`src/rtl/instr_sequencer.sv`:
```
`default_nettype none
// ============================================================================
// Module   : instr_sequencer
// Brief    : Processor front end. Fetches instruction words (and the
//            immediate word of MVI) from instruction memory, holds them in
//            iin/din, and runs the 2-bit step counter for the control unit.
// Revision : 1.0 - initial release
// ============================================================================
module instr_sequencer #(
   parameter int          IW     = 9,
   parameter int          AW     = 5,
   parameter logic [2:0]  OP_MVI = 3'b001
) (
   input  logic          clock,
   input  logic          reset,
   input  logic          run,
   input  logic [IW-1:0] mem_rdata,
   input  logic          mem_valid,
   input  logic          clear,
   output logic          mem_req,
   output logic [AW-1:0] mem_addr,
   output logic [IW-1:0] iin,
   output logic [1:0]    count,
   output logic [IW-1:0] din,
   output logic          busy,
   output logic          overflow
);

   localparam logic [1:0] S_IDLE      = 2'd0;
   localparam logic [1:0] S_FETCH     = 2'd1;
   localparam logic [1:0] S_FETCH_IMM = 2'd2;
   localparam logic [1:0] S_EXEC      = 2'd3;

   localparam logic [1:0] C_COUNT_MAX = 2'd3;

   logic [1:0]    r_state;
   logic [AW-1:0] r_pc;
   logic [IW-1:0] r_iin;
   logic [IW-1:0] r_din;
   logic [1:0]    r_count;
   logic          r_mem_req;
   logic          r_busy;
   logic          r_overflow;

   logic [1:0]    w_state_nxt;
   logic [AW-1:0] w_pc_nxt;
   logic [IW-1:0] w_iin_nxt;
   logic [IW-1:0] w_din_nxt;
   logic [1:0]    w_count_nxt;
   logic          w_mem_req_nxt;
   logic          w_busy_nxt;
   logic          w_overflow_nxt;

   // Opcode field of the word currently on the memory read bus.
   logic          w_is_mvi;
   assign w_is_mvi = (mem_rdata[IW-1 -: 3] == OP_MVI);

   // State and output registers; every output comes straight from a flop.
   always_ff @(posedge clock or posedge reset) begin
      if (reset) begin
         r_state    <= S_IDLE;
         r_pc       <= '0;
         r_iin      <= '0;
         r_din      <= '0;
         r_count    <= '0;
         r_mem_req  <= 1'b0;
         r_busy     <= 1'b0;
         r_overflow <= 1'b0;
      end else begin
         r_state    <= w_state_nxt;
         r_pc       <= w_pc_nxt;
         r_iin      <= w_iin_nxt;
         r_din      <= w_din_nxt;
         r_count    <= w_count_nxt;
         r_mem_req  <= w_mem_req_nxt;
         r_busy     <= w_busy_nxt;
         r_overflow <= w_overflow_nxt;
      end
   end

   // Next-state decode: run is only consulted from IDLE and when leaving EXEC.
   always_comb begin
      w_state_nxt = r_state;
      case (r_state)
         S_IDLE: begin
            if (run) begin
               w_state_nxt = S_FETCH;
            end
         end
         S_FETCH: begin
            if (mem_valid) begin
               w_state_nxt = w_is_mvi ? S_FETCH_IMM : S_EXEC;
            end
         end
         S_FETCH_IMM: begin
            if (mem_valid) begin
               w_state_nxt = S_EXEC;
            end
         end
         S_EXEC: begin
            // clear takes priority over the runaway-counter abort
            if (clear) begin
               w_state_nxt = run ? S_FETCH : S_IDLE;
            end else if (r_count == C_COUNT_MAX) begin
               w_state_nxt = S_IDLE;
            end
         end
         default: w_state_nxt = S_IDLE;
      endcase
   end

   // Next values for the registered outputs and the datapath registers.
   always_comb begin
      w_pc_nxt       = r_pc;
      w_iin_nxt      = r_iin;
      w_din_nxt      = r_din;
      w_count_nxt    = '0;
      w_overflow_nxt = r_overflow;
      case (r_state)
         S_FETCH: begin
            if (mem_valid) begin
               w_iin_nxt = mem_rdata;
               w_pc_nxt  = r_pc + 1'b1;
            end
         end
         S_FETCH_IMM: begin
            if (mem_valid) begin
               w_din_nxt = mem_rdata;
               w_pc_nxt  = r_pc + 1'b1;
            end
         end
         S_EXEC: begin
            if (clear) begin
               w_count_nxt = '0;
            end else if (r_count == C_COUNT_MAX) begin
               // control unit never ended the instruction: flag it and give up
               w_overflow_nxt = 1'b1;
               w_count_nxt    = '0;
            end else begin
               w_count_nxt = r_count + 2'd1;
            end
         end
         default: begin
            w_count_nxt = '0;
         end
      endcase
      // Request and busy are decoded from the upcoming state so they are
      // registered yet line up with the state they describe.
      w_mem_req_nxt = (w_state_nxt == S_FETCH) || (w_state_nxt == S_FETCH_IMM);
      w_busy_nxt    = (w_state_nxt != S_IDLE);
   end

   assign mem_req  = r_mem_req;
   assign mem_addr = r_pc;
   assign iin      = r_iin;
   assign din      = r_din;
   assign count    = r_count;
   assign busy     = r_busy;
   assign overflow = r_overflow;

endmodule
`default_nettype wire
```
`config.mk`:
```
export PLATFORM = ihp-sg13g2
export DESIGN_NAME = instr_sequencer
export DESIGN_NICKNAME = d
export VERILOG_FILES = /design/src/rtl/instr_sequencer.sv
export SDC_FILE = /design/constraint.sdc
export NUM_CORES = 1
export LEC_CHECK = 0
export ABC_AREA = 1
export CORE_MARGIN = 20
export CORE_UTILIZATION = 35
export DETAILED_ROUTE_END_ITERATION = 12
export DONT_BUFFER_PORTS = 1
export PLACE_DENSITY = 0.53
export SKIP_CTS_REPAIR_TIMING = 1
export SLEW_MARGIN = 20
export SYNTH_ARGS = -nofsm -noshare
export SYNTH_HDL_FRONTEND = slang
export SYNTH_SLANG_ARGS = --single-unit
```
`constraint.sdc`:
```
create_clock -name clock -period 0.9 [get_ports clock]
set_input_delay 0.135 -clock clock [delete_from_list [all_inputs] [get_ports clock]]
set_output_delay 0.135 -clock clock [all_outputs]
set_load 0.01 [all_outputs]
```
# --- Yosys cells after proc, flatten, opt, wreduce, memory -nomap -nowiden ---
# Cells that the tools add are included.
classes:
  order_cmp: 0
  div_mod_pow: 0
  multipliers: 0
  mux: 11
  addsub: 2
  n_eq_ne: 7
  bitwise: 1
  reduce_logical: 8
  n_shift: 0
op_table:
  columns: ["op", "count"]
  rows:
  - ["$mux 2", 8]
  - ["$eq 2x2->1 const B", 4]
  - ["$pmux 2 s4", 1]
  - ["$reduce_and 2->1", 3]
  - ["$add 5x1->5 const B", 1]
  - ["$eq 2x1->1 const B", 2]
  - ["$eq 3x1->1 const B", 1]
  - ["$reduce_and 3->1", 1]
  - ["$add 2x1->2 const B", 1]
  - ["$logic_not 2->1", 1]
  - ["$mux 1", 2]
  - ["$reduce_bool 2->1", 1]
  - ["$reduce_or 2->1", 1]
  - ["$logic_or 1x1->1", 1]
  - ["$not 1->1", 1]
word_totals:
  mem_bits_ro: 0
  latchBits: 0
  register_bits: 30
  mem_count: 0
  mem_bits_rw: 0
  inputBits: 14
  output_inout_bits: 28

# --- Logic depth before layout (Yosys ltp) ---
# Gate-level depths: netlist of run 1.
depth:
  ltp_word: 6
  depth_mapped: 8
  ltp_nobuf: 8

# --- Least setup slack after synthesis of run 1 ---
# Ideal clock, no wire load.
synth_path:
  path_kind: "flip-flop to flip-flop"
  startpoint: "reg r_state[1]"
  endpoint: "reg r_din[0] (netlist: din[0])"
  path_buffers: 2
  slack_ps: 137
  required_ps: 773
  path_stages_with_launch: 7
  arrival_time_ps: 636
  setup_ps: 127
  cell_sequence: "dfrbpq_1 -> inv_2 -> nor2_2 -> nand2_2 -> buf_4 -> buf_4 -> o21ai_1"
synth_via:
  elab_chain_cells: 2
synth_lines:
  columns: ["element", "line", "text"]
  rows:
  - ["start: declaration", "36", "logic [1:0] r_state;"]
  - ["start signal: assignment", "70", "r_state <= w_state_nxt;"]
  - ["$eq 2x2->1", "119", "case (r_state)"]
  - ["$reduce_and 2->1 (no line)", null, null]
  - ["end signal: assignment", "73", "r_din <= w_din_nxt;"]
  - ["end: declaration", "39", "logic [IW-1:0] r_din;"]
# No other way between the ends.
# A chain may end at the register's enable or synchronous reset.

# --- Worst setup path in the final report of run 1 ---
layout_path:
  startpoint: "reg r_state[1]"
  endpoint: "reg r_din[3] (netlist: din[3])"
# Same word-level chain as after synthesis.

==> results.py, run 1 <==
metrics = {
    "outcome": {
        "status": "finished clean",
    },
    "timing": {
        "relSlewSlack": 0.909,
        "period_minus_slack_ns": 0.838,
        "fin_skew_ns": 0.00439,
        "slew_violations": 0,
        "tightestPinTransition_ns": 0.227,
        "fin_ws_ns": 0.0617,
        "finalSetupViolCount": 0,
        "finalHoldViolCount": 0,
        "rsz0062_at_grt": "yes",
        "max_freq_ghz": 1.19,
        "drv_fanout": 0,
        "post-route-period-util": 0.931,
        "setup-tns-final_ns": 0,
    },
    "worst_hold_path": {
        "hp-start": "mem_rdata[0]",
        "hold_path_end": "din[0]",
        "hp-class": "input pin to register",
        "hold_depth": 2,
    },
    "floorplanning": {
        "initial_core_util": 0.382,
        "die_h_um": 122,
        "die_area_um2": 14900,
        "core_um2": 6170,
        "fp-row-count": 20,
        "io_pins": 42,
        "dieWidth_um": 122,
        "tap_cells": 0,
    },
    "yosys": {
        "synth_top_area_share": 0.624,
        "synth_ff_type": "dfrbpq_1",
        "ys_types": 16,
        "yosys-top-cells-area": "dfrbpq_1 (62%), nand2_1 (10%), o21ai_1 (6.9%)",
        "yosys.area.top_type": "dfrbpq_1",
        "synth_area_um2": 2360,
        "ys_ff_latch": 30,
        "yosys_warnings": 1,
        "netlist_instances": 138,
        "syn_nets": 152,
        "syn_avg_cell_area_um2": 17.1,
        "ys_seq_area_frac": 0.624,
    },
    "clock_tree": {
        "cts_made_buffers": 9,
        "clkTransAtPathRegs_ns": 0.04,
        "h-tree-depth": 3,
        "root_buffer": "buf_4",
        "cts_tree": "done",
        "clock_latency_ns": 0.22,
        "clock_path_buffers": 2,
        "cts_sinks": 30,
    },
    "worst_setup_path": {
        "critPathMaxFanout": 8,
        "rr_worst_depth": 6,
        "r2r_end": "din[3]",
        "cp.buffers_inverters": 3,
        "cp_slowest_stage_delay_ns": 0.20,
        "crit_type": "register to register",
        "cp_top_family": "buffers and inverters",
        "worstSetupEndpointType": "register",
        "cp_data_arrival_time_ns": 0.93,
        "worst-r2r-setup-slack_ns": 0.06,
        "start_kind": "register",
        "required_ns": 0.99,
        "timing.rr.start": "r_state[1]",
        "cpMaxStageDelayCell": "dfrbpq_2",
        "path_cells": "inv_2 -> nor2_2 -> nand2_2 -> buf_2 -> buf_4 -> o21ai_1",
    },
    "global_routing": {
        "antenna_found_initial": 0,
        "grt_max_degree": 9,
        "grt_pass1_wl_mm": 6.62,
        "grt_use_total": 0.0444,
        "grt_pass1_vias": 947,
        "grt_remaining_overflow": 0,
    },
    "drt": {
        "first_pass_iters": 4,
        "viasPerCell": 5.65,
        "final_antenna_net_count": 0,
        "vias": 933,
        "drtIter0Drc": 43,
        "routed_wl_mm": 4.38,
        "wl_metal4_um": 46,
        "drt-metal2-wl_mm": 2.36,
        "drc": 0,
        "drt-wirelength-per-cell_um": 26.5,
        "routed-wl-metal3_mm": 1.97,
    },
    "final_layout": {
        "postLayoutCoreUtil": 0.430,
        "n_antenna_cell": 0,
        "final_nets": 179,
        "area_delta_synth_final_pct": 12.7,
        "layout-drive-gt1-share": 0.158,
        "fin_cells": 165,
    },
    "power": {
        "leakagePower_nw": 230,
        "total_power_mw": 4.54,
        "power_switching_share": 0.263,
        "share_comb_of_total_power": 0.192,
        "power_switching_mw": 1.20,
        "p_per_area_nw_per_um2": 1710,
        "power_frac_clock": 0.150,
        "internal_power_mw": 3.35,
        "ir_worst_vdd_v": 0.0187,
        "seqPwrFrac": 0.658,
    },
    "place": {
        "io_buffer_count": 0,
        "routabilityCongestion": 0.513,
        "dp.cells": 152,
        "dp_hpwl_mm": 3.54,
        "place_ws_ns": 0.0194,
    },
    "flow_run": {
        "cap_violations": 0,
    },
}
## per-stage QoR
step | area [µm²] | hold slack (ns)
2_1_floorplan | 2360 | 0.257
3_3_place_gp | 2490 | 0.263
3_5_place_dp | 2490 | 0.268
4_1_cts | 2630 | 0.0299
5_1_grt | 2650 | 0.0239
6_report | 2650 | 0.0394
## worst reg2reg max path, delay by kind of cell, from the launching register on
| family | cells | stage delay, ns |
|---|---|---|
| DFF | 1 | 0.20 |
| AOI/OAI and AO/OA | 1 | 0.09 |
| and+or+nand+nor | 2 | 0.17 |
| buffers and inverters | 3 | 0.24 |
## routing by layer
metal	GRT usage	share of wire
Metal2	0.109	0.54
Metal3	0.0725	0.45
Metal4	0	0.011
Metal5	0	0
## cell usage in the layout, fill, tap and decap left out, drive strengths merged
cell / count
xor2: 2
buf: 29
xnor2: 1
nor3: 2
nand2: 36
nor2b: 3
inv: 20
nor2: 14
a21oi: 3
nand3: 6
a21o: 1
dfrbpq: 30
o21ai: 18
## sequential cells by signal (all words and copies together) (netlist names)
register / flops
busy: 1
count: 2
din: 9
iin: 9
mem_addr: 5
mem_req: 1
overflow: 1
r_state: 2
## how the worst max path moves through the flow
stage,startpoint,endpoint,cells past startpoint
after floorplan,reset,busy,1
after global placement,r_state[0],iin[2],4
after detailed placement,r_state[0],iin[8],4
after CTS,r_state[0],iin[8],4
after global routing,r_state[1],mem_addr[3],8
final,r_state[1],din[3],6
## synthesized netlist by cell type (2+ instances only)
library cell / count
dfrbpq_1: 30
buf_4: 4
nand2_2: 3
a21oi_1: 3
inv_1: 17
nor2_1: 12
nand3_1: 6
o21ai_1: 18
nor2b_1: 3
nor2_2: 2
nor3_1: 2
nand2_1: 33
xor2_1: 2
## cell type report
type | instances | area, µm²
Clock buffer | 9 | 131
Clock inverter | 2 | 10.9
Fill cell | 390 | 3510
Inverter | 18 | 99.8
Multi-Input combinational cell | 86 | 731
Sequential cell | 30 | 1470
Timing Repair Buffer | 20 | 209
## cell families after synthesis
| kind of cell | after synthesis | share of synthesized area |
|---|---|---|
| AOI/OAI and AO/OA | 22 | 0.0863 |
| xor gates and xnor gates | 3 | 0.0185 |
| buffers and inverters | 22 | 0.0670 |
| DFF | 30 | 0.624 |
| and+or+nand+nor | 61 | 0.204 |
## power by group through the flow
stage	Combinational (mW)	Clock [mW]	Sequential [mW]
final	0.874	0.681	2.99
after detailed placement	0.856	0	3.03
after global routing	1.01	0.762	3.06
after CTS	0.863	0.704	3.02
after floorplan	0.619	0	2.92
after global placement	0.827	0	3.02
Power figures use the tool's default switching activity.
==> run 2: changes to the inputs <==
==> constraint.sdc (replaced) <==
create_clock -name clock -period 0.9 [get_ports clock]
set_input_delay 0.09 -clock clock [delete_from_list [all_inputs] [get_ports clock]]
set_output_delay 0.09 -clock clock [all_outputs]
set_load 0.01 [all_outputs]
==> results.py, run 2 (synthesis gave the netlist of run 1 again) <==
metrics = {
    "outcome": {
        "status": "finished clean",
    },
    "timing": {
        "drv_fanout": 0,
        "relSlewSlack": 0.912,
        "setup-tns-final_ns": 0,
        "whs_ns": 0.0106,
        "tightestPinTransition_ns": 0.221,
        "finalHoldViolCount": 0,
        "period_minus_slack_ns": 0.884,
        "max_freq_ghz": 1.13,
        "slew_violations": 0,
        "finalSetupViolCount": 0,
        "fin_skew_ns": 0.00754,
        "post-route-period-util": 0.982,
        "rsz0062_at_grt": "yes",
        "fin_ws_ns": 0.0164,
    },
    "floorplanning": {
        "die_h_um": 122,
        "die_area_um2": 14900,
        "core_um2": 6170,
        "io_pins": 42,
        "initial_core_util": 0.382,
        "tap_cells": 0,
        "dieWidth_um": 122,
        "fp-row-count": 20,
    },
    "global_routing": {
        "grt_max_degree": 9,
        "grt_pass1_vias": 956,
        "grt_remaining_overflow": 0,
        "grt_use_total": 0.0441,
        "grt_pass1_wl_mm": 6.54,
        "antenna_found_initial": 0,
    },
    "final_layout": {
        "postLayoutCoreUtil": 0.464,
        "area_delta_synth_final_pct": 21.6,
        "final_nets": 196,
        "final_common_cell": "nand2_1",
        "fillers": 366,
        "stdcell_area_um2": 2860,
        "fin_cells": 182,
        "layout-drive-gt1-share": 0.159,
        "layout_common_cells": "nand2_1 (32), dfrbpq_1 (28), buf_1 (22)",
        "n_antenna_cell": 0,
    },
    "power": {
        "p_per_area_nw_per_um2": 1640,
        "power_switching_mw": 1.26,
        "seqPwrFrac": 0.636,
        "internal_power_mw": 3.45,
        "power_switching_share": 0.267,
        "total_power_mw": 4.71,
        "leakagePower_nw": 222,
        "power_frac_clock": 0.146,
        "share_comb_of_total_power": 0.218,
        "ir_worst_vdd_v": 0.0134,
    },
    "clock_tree": {
        "clock_path_buffers": 2,
        "h-tree-depth": 3,
        "clkTransAtPathRegs_ns": 0.04,
        "cts_made_buffers": 9,
        "cts_sinks": 30,
        "root_buffer": "buf_4",
        "clock_latency_ns": 0.22,
        "cts_tree": "done",
    },
    "drt": {
        "viasPerCell": 5.62,
        "routed_wl_mm": 4.65,
        "drc": 0,
        "drt-wirelength-per-cell_um": 25.6,
        "first_pass_iters": 4,
        "final_antenna_net_count": 0,
        "vias": 1022,
        "drtIter0Drc": 61,
    },
    "place": {
        "routabilityCongestion": 0.513,
        "placement.cell_area_um2": 2440,
        "dp.cells": 152,
        "io_buffer_count": 0,
        "dp_hpwl_mm": 3.48,
        "place_ws_ns": 0.0286,
    },
    "worst_setup_path": {
        "path_cells": "inv_4 -> buf_1 -> nand3_1 -> nand2_2 -> nand2_2 -> nor2_2 -> nor2_2 -> nor2_2",
        "rr_worst_depth": 8,
        "cp.buffers_inverters": 2,
        "worstSetupEndpointType": "register",
        "cp_data_arrival_time_ns": 0.99,
        "cp_top_family": "simple AND/OR/NAND/NOR gates",
        "required_ns": 1.00,
        "crit_type": "register to register",
        "start_kind": "register",
        "cpMostUsedCell": "nor2_2",
        "cpMaxStageDelayCell": "dfrbpq_2",
        "cp_slowest_stage_delay_ns": 0.21,
        "cp.depth": 8,
        "critPathMaxFanout": 3,
    },
    "flow_run": {
        "cap_violations": 0,
    },
    "worst_hold_path": {
        "hp-class": "input pin to register",
        "hold_depth": 2,
    },
}
## run 2: cell types whose count changed in the layout (fill, tap and decap cells not counted)
cell / change
inv_4: +1
nor3_2: +1
buf_1: +10
nor3_1: -1
nand2_2: +1
dlygate4sd3_1: +8
nor2_2: +2
buf_4: -1
nor2_1: -2
inv_2: -1
nand2_1: -1
## run 2: routing by layer
metal	wire length, µm	up-vias	share of wire	track usage
Metal3	2070	14	0.44	0.0722
Metal1	-	547	-	-
Metal2	2530	461	0.54	0.108
Metal4	57	0	0.012	0
Metal5	0	-	0	0
## run 2: worst paths after layout
kind | slack [ns] | endpoint | startpoint
min | 0.01 | din[4] | mem_rdata[4]
max in group asynchronous | 0.45 | iin[1] | reset
min in group asynchronous | 0.16 | iin[2] | reset
min reg2reg | 0.32 | iin[0] | iin[0]
max reg2reg | 0.02 | mem_addr[3] | r_state[1]
max | 0.02 | mem_addr[3] | r_state[1]
## run 2: layout make-up
type	count	area (µm²)	area share
Clock buffer	9	131	0.0456
Clock inverter	2	10.9	0.00380
Inverter	18	103	0.0361
Multi-Input combinational cell	86	749	0.262
Sequential cell	30	1470	0.514
Timing Repair Buffer	37	397	0.139
## run 2: power by group through the flow
stage	combinational [mW]	sequential, mW	clock (mW)
after floorplan	0.619	2.92	0
after global placement	0.815	3.02	0
after detailed placement	0.838	3.03	0
after CTS	0.841	3.01	0.706
after global routing	1.15	3.07	0.767
final	1.03	2.99	0.685
==> run 3: changes to the inputs <==
--- a/config.mk
+++ b/config.mk
@@ -6,11 +6,13 @@
 export NUM_CORES = 1
 export LEC_CHECK = 0
 export ABC_AREA = 1
+export ABC_CLOCK_PERIOD_IN_PS = 900
 export CORE_MARGIN = 20
 export CORE_UTILIZATION = 35
 export DETAILED_ROUTE_END_ITERATION = 12
 export DONT_BUFFER_PORTS = 1
 export PLACE_DENSITY = 0.53
+export REMOVE_ABC_BUFFERS = 1
 export SKIP_CTS_REPAIR_TIMING = 1
 export SLEW_MARGIN = 20
 export SYNTH_ARGS = -nofsm -noshare
==> results.py, run 3 (synthesis gave the netlist of run 1 again) <==
metrics = {
    "outcome": {
        "status": "finished clean",
    },
    "worst_setup_path": {
        "cpMostUsedCell": "nand2_2",
        "cp_slowest_stage_delay_ns": 0.19,
        "worstSetupEndpointType": "register",
        "cp_data_arrival_time_ns": 0.95,
        "cpMaxStageDelayCell": "dfrbpq_2",
        "start_kind": "register",
        "critPathMaxFanout": 5,
        "crit_type": "register to register",
        "required_ns": 0.99,
        "cp.buffers_inverters": 1,
        "cp_top_family": "simple AND/OR/NAND/NOR gates",
        "path_cells": "inv_2 -> nor2_2 -> nand2_2 -> nand2_2 -> nand2_2 -> nor2_2 -> nor2_1 -> nor2_1",
    },
    "clock_tree": {
        "clkTransAtPathRegs_ns": 0.04,
        "cts_made_buffers": 9,
        "h-tree-depth": 3,
        "cts_tree": "done",
        "clock_path_buffers": 2,
        "clock_latency_ns": 0.21,
        "cts_sinks": 30,
        "root_buffer": "buf_4",
    },
    "floorplanning": {
        "die_h_um": 122,
        "dieWidth_um": 122,
        "io_pins": 42,
        "die_area_um2": 14900,
        "initial_core_util": 0.382,
        "fp-row-count": 20,
        "tap_cells": 0,
        "core_um2": 6170,
    },
    "flow_run": {
        "cap_violations": 0,
    },
    "global_routing": {
        "grt_use_total": 0.0451,
        "grt_remaining_overflow": 0,
        "antenna_found_initial": 0,
        "grtUsagemetal2": 0.116,
        "grt_pass1_vias": 1061,
        "grt_pass1_wl_mm": 6.88,
        "grt_max_degree": 9,
        "gr-usage-metal4": 0,
        "busiest_layer": "Metal2",
        "grtUsagemetal3": 0.0703,
    },
    "drt": {
        "first_pass_iters": 4,
        "viasPerCell": 5.59,
        "drc": 0,
        "drtIter0Drc": 24,
        "drt-wirelength-per-cell_um": 25.9,
        "final_antenna_net_count": 0,
        "routed_wl_mm": 4.44,
        "vias": 956,
    },
    "final_layout": {
        "final_common_cell": "nand2_1",
        "final_nets": 185,
        "layout-drive-gt1-share": 0.146,
        "fin_cells": 171,
        "postLayoutCoreUtil": 0.439,
        "n_antenna_cell": 0,
        "area_delta_synth_final_pct": 14.9,
        "fillers": 383,
        "stdcell_area_um2": 2710,
        "layout_common_cells": "nand2_1 (33), dfrbpq_1 (29), inv_1 (19)",
    },
    "timing": {
        "finalSetupViolCount": 0,
        "fin_skew_ns": 0.00261,
        "whs_ns": 0.00560,
        "slew_violations": 0,
        "rsz0062_at_grt": "yes",
        "drv_fanout": 0,
        "period_minus_slack_ns": 0.861,
        "relSlewSlack": 0.911,
        "finalHoldViolCount": 0,
        "setup-tns-final_ns": 0,
        "tightestPinTransition_ns": 0.223,
        "max_freq_ghz": 1.16,
        "fin_ws_ns": 0.0391,
        "post-route-period-util": 0.957,
    },
    "place": {
        "io_buffer_count": 0,
        "dp.cells": 152,
        "dp_hpwl_mm": 3.52,
        "place_ws_ns": 0.0576,
        "placement.cell_area_um2": 2460,
        "routabilityCongestion": 0.491,
    },
    "power": {
        "p_per_area_nw_per_um2": 1700,
        "leakagePower_nw": 227,
        "ir_worst_vdd_v": 0.0119,
        "total_power_mw": 4.60,
    },
    "worst_hold_path": {
        "hp-class": "input pin to register",
    },
}
==> run 3: changes by cell type in the layout (fill, tap and decap cells not counted), moves of 2 or more <==
cell           before  now
buf_4               9   11
buf_8               3    1
buf_1              22   16
dlygate4sd3_1       8    3
nor2_2              5    3
nor2_1              9   11
==> run 3: cell type report <==
type,count,area [µm²],share of cell area
clock inverter,2,10.9,0.00402
clock buffer,9,131,0.0483
timing repair buffer,26,254,0.0939
multi-input combinational,86,738,0.273
inverter,18,99.8,0.0369
sequential,30,1470,0.544
==> run 3: path summary, 6_finish.rpt <==
check | from | end | slack [ns] | cells after the start
min in group asynchronous | reset | mem_addr[2] | 0.19 | 1
setup reg to reg | r_state[1] | mem_addr[3] | 0.04 | 8
hold reg to reg | mem_addr[1] | mem_addr[1] | 0.32 | 1
setup / recovery | r_state[1] | mem_addr[3] | 0.04 | 8
hold / removal | mem_rdata[2] | din[2] | 0.006 | 2
max in group asynchronous | reset | iin[7] | 0.43 | 2
==> run 3: routing by layer <==
metal,wire length (µm),share of wire
Metal3,1840,0.41
Metal5,0,0
Metal2,2570,0.58
Metal4,26,0.0059
==> run 3: power by group <==
group | switching [mW] | internal [mW]
clock | 0.301 | 0.371
combinational | 0.572 | 0.415
sequential | 0.332 | 2.61
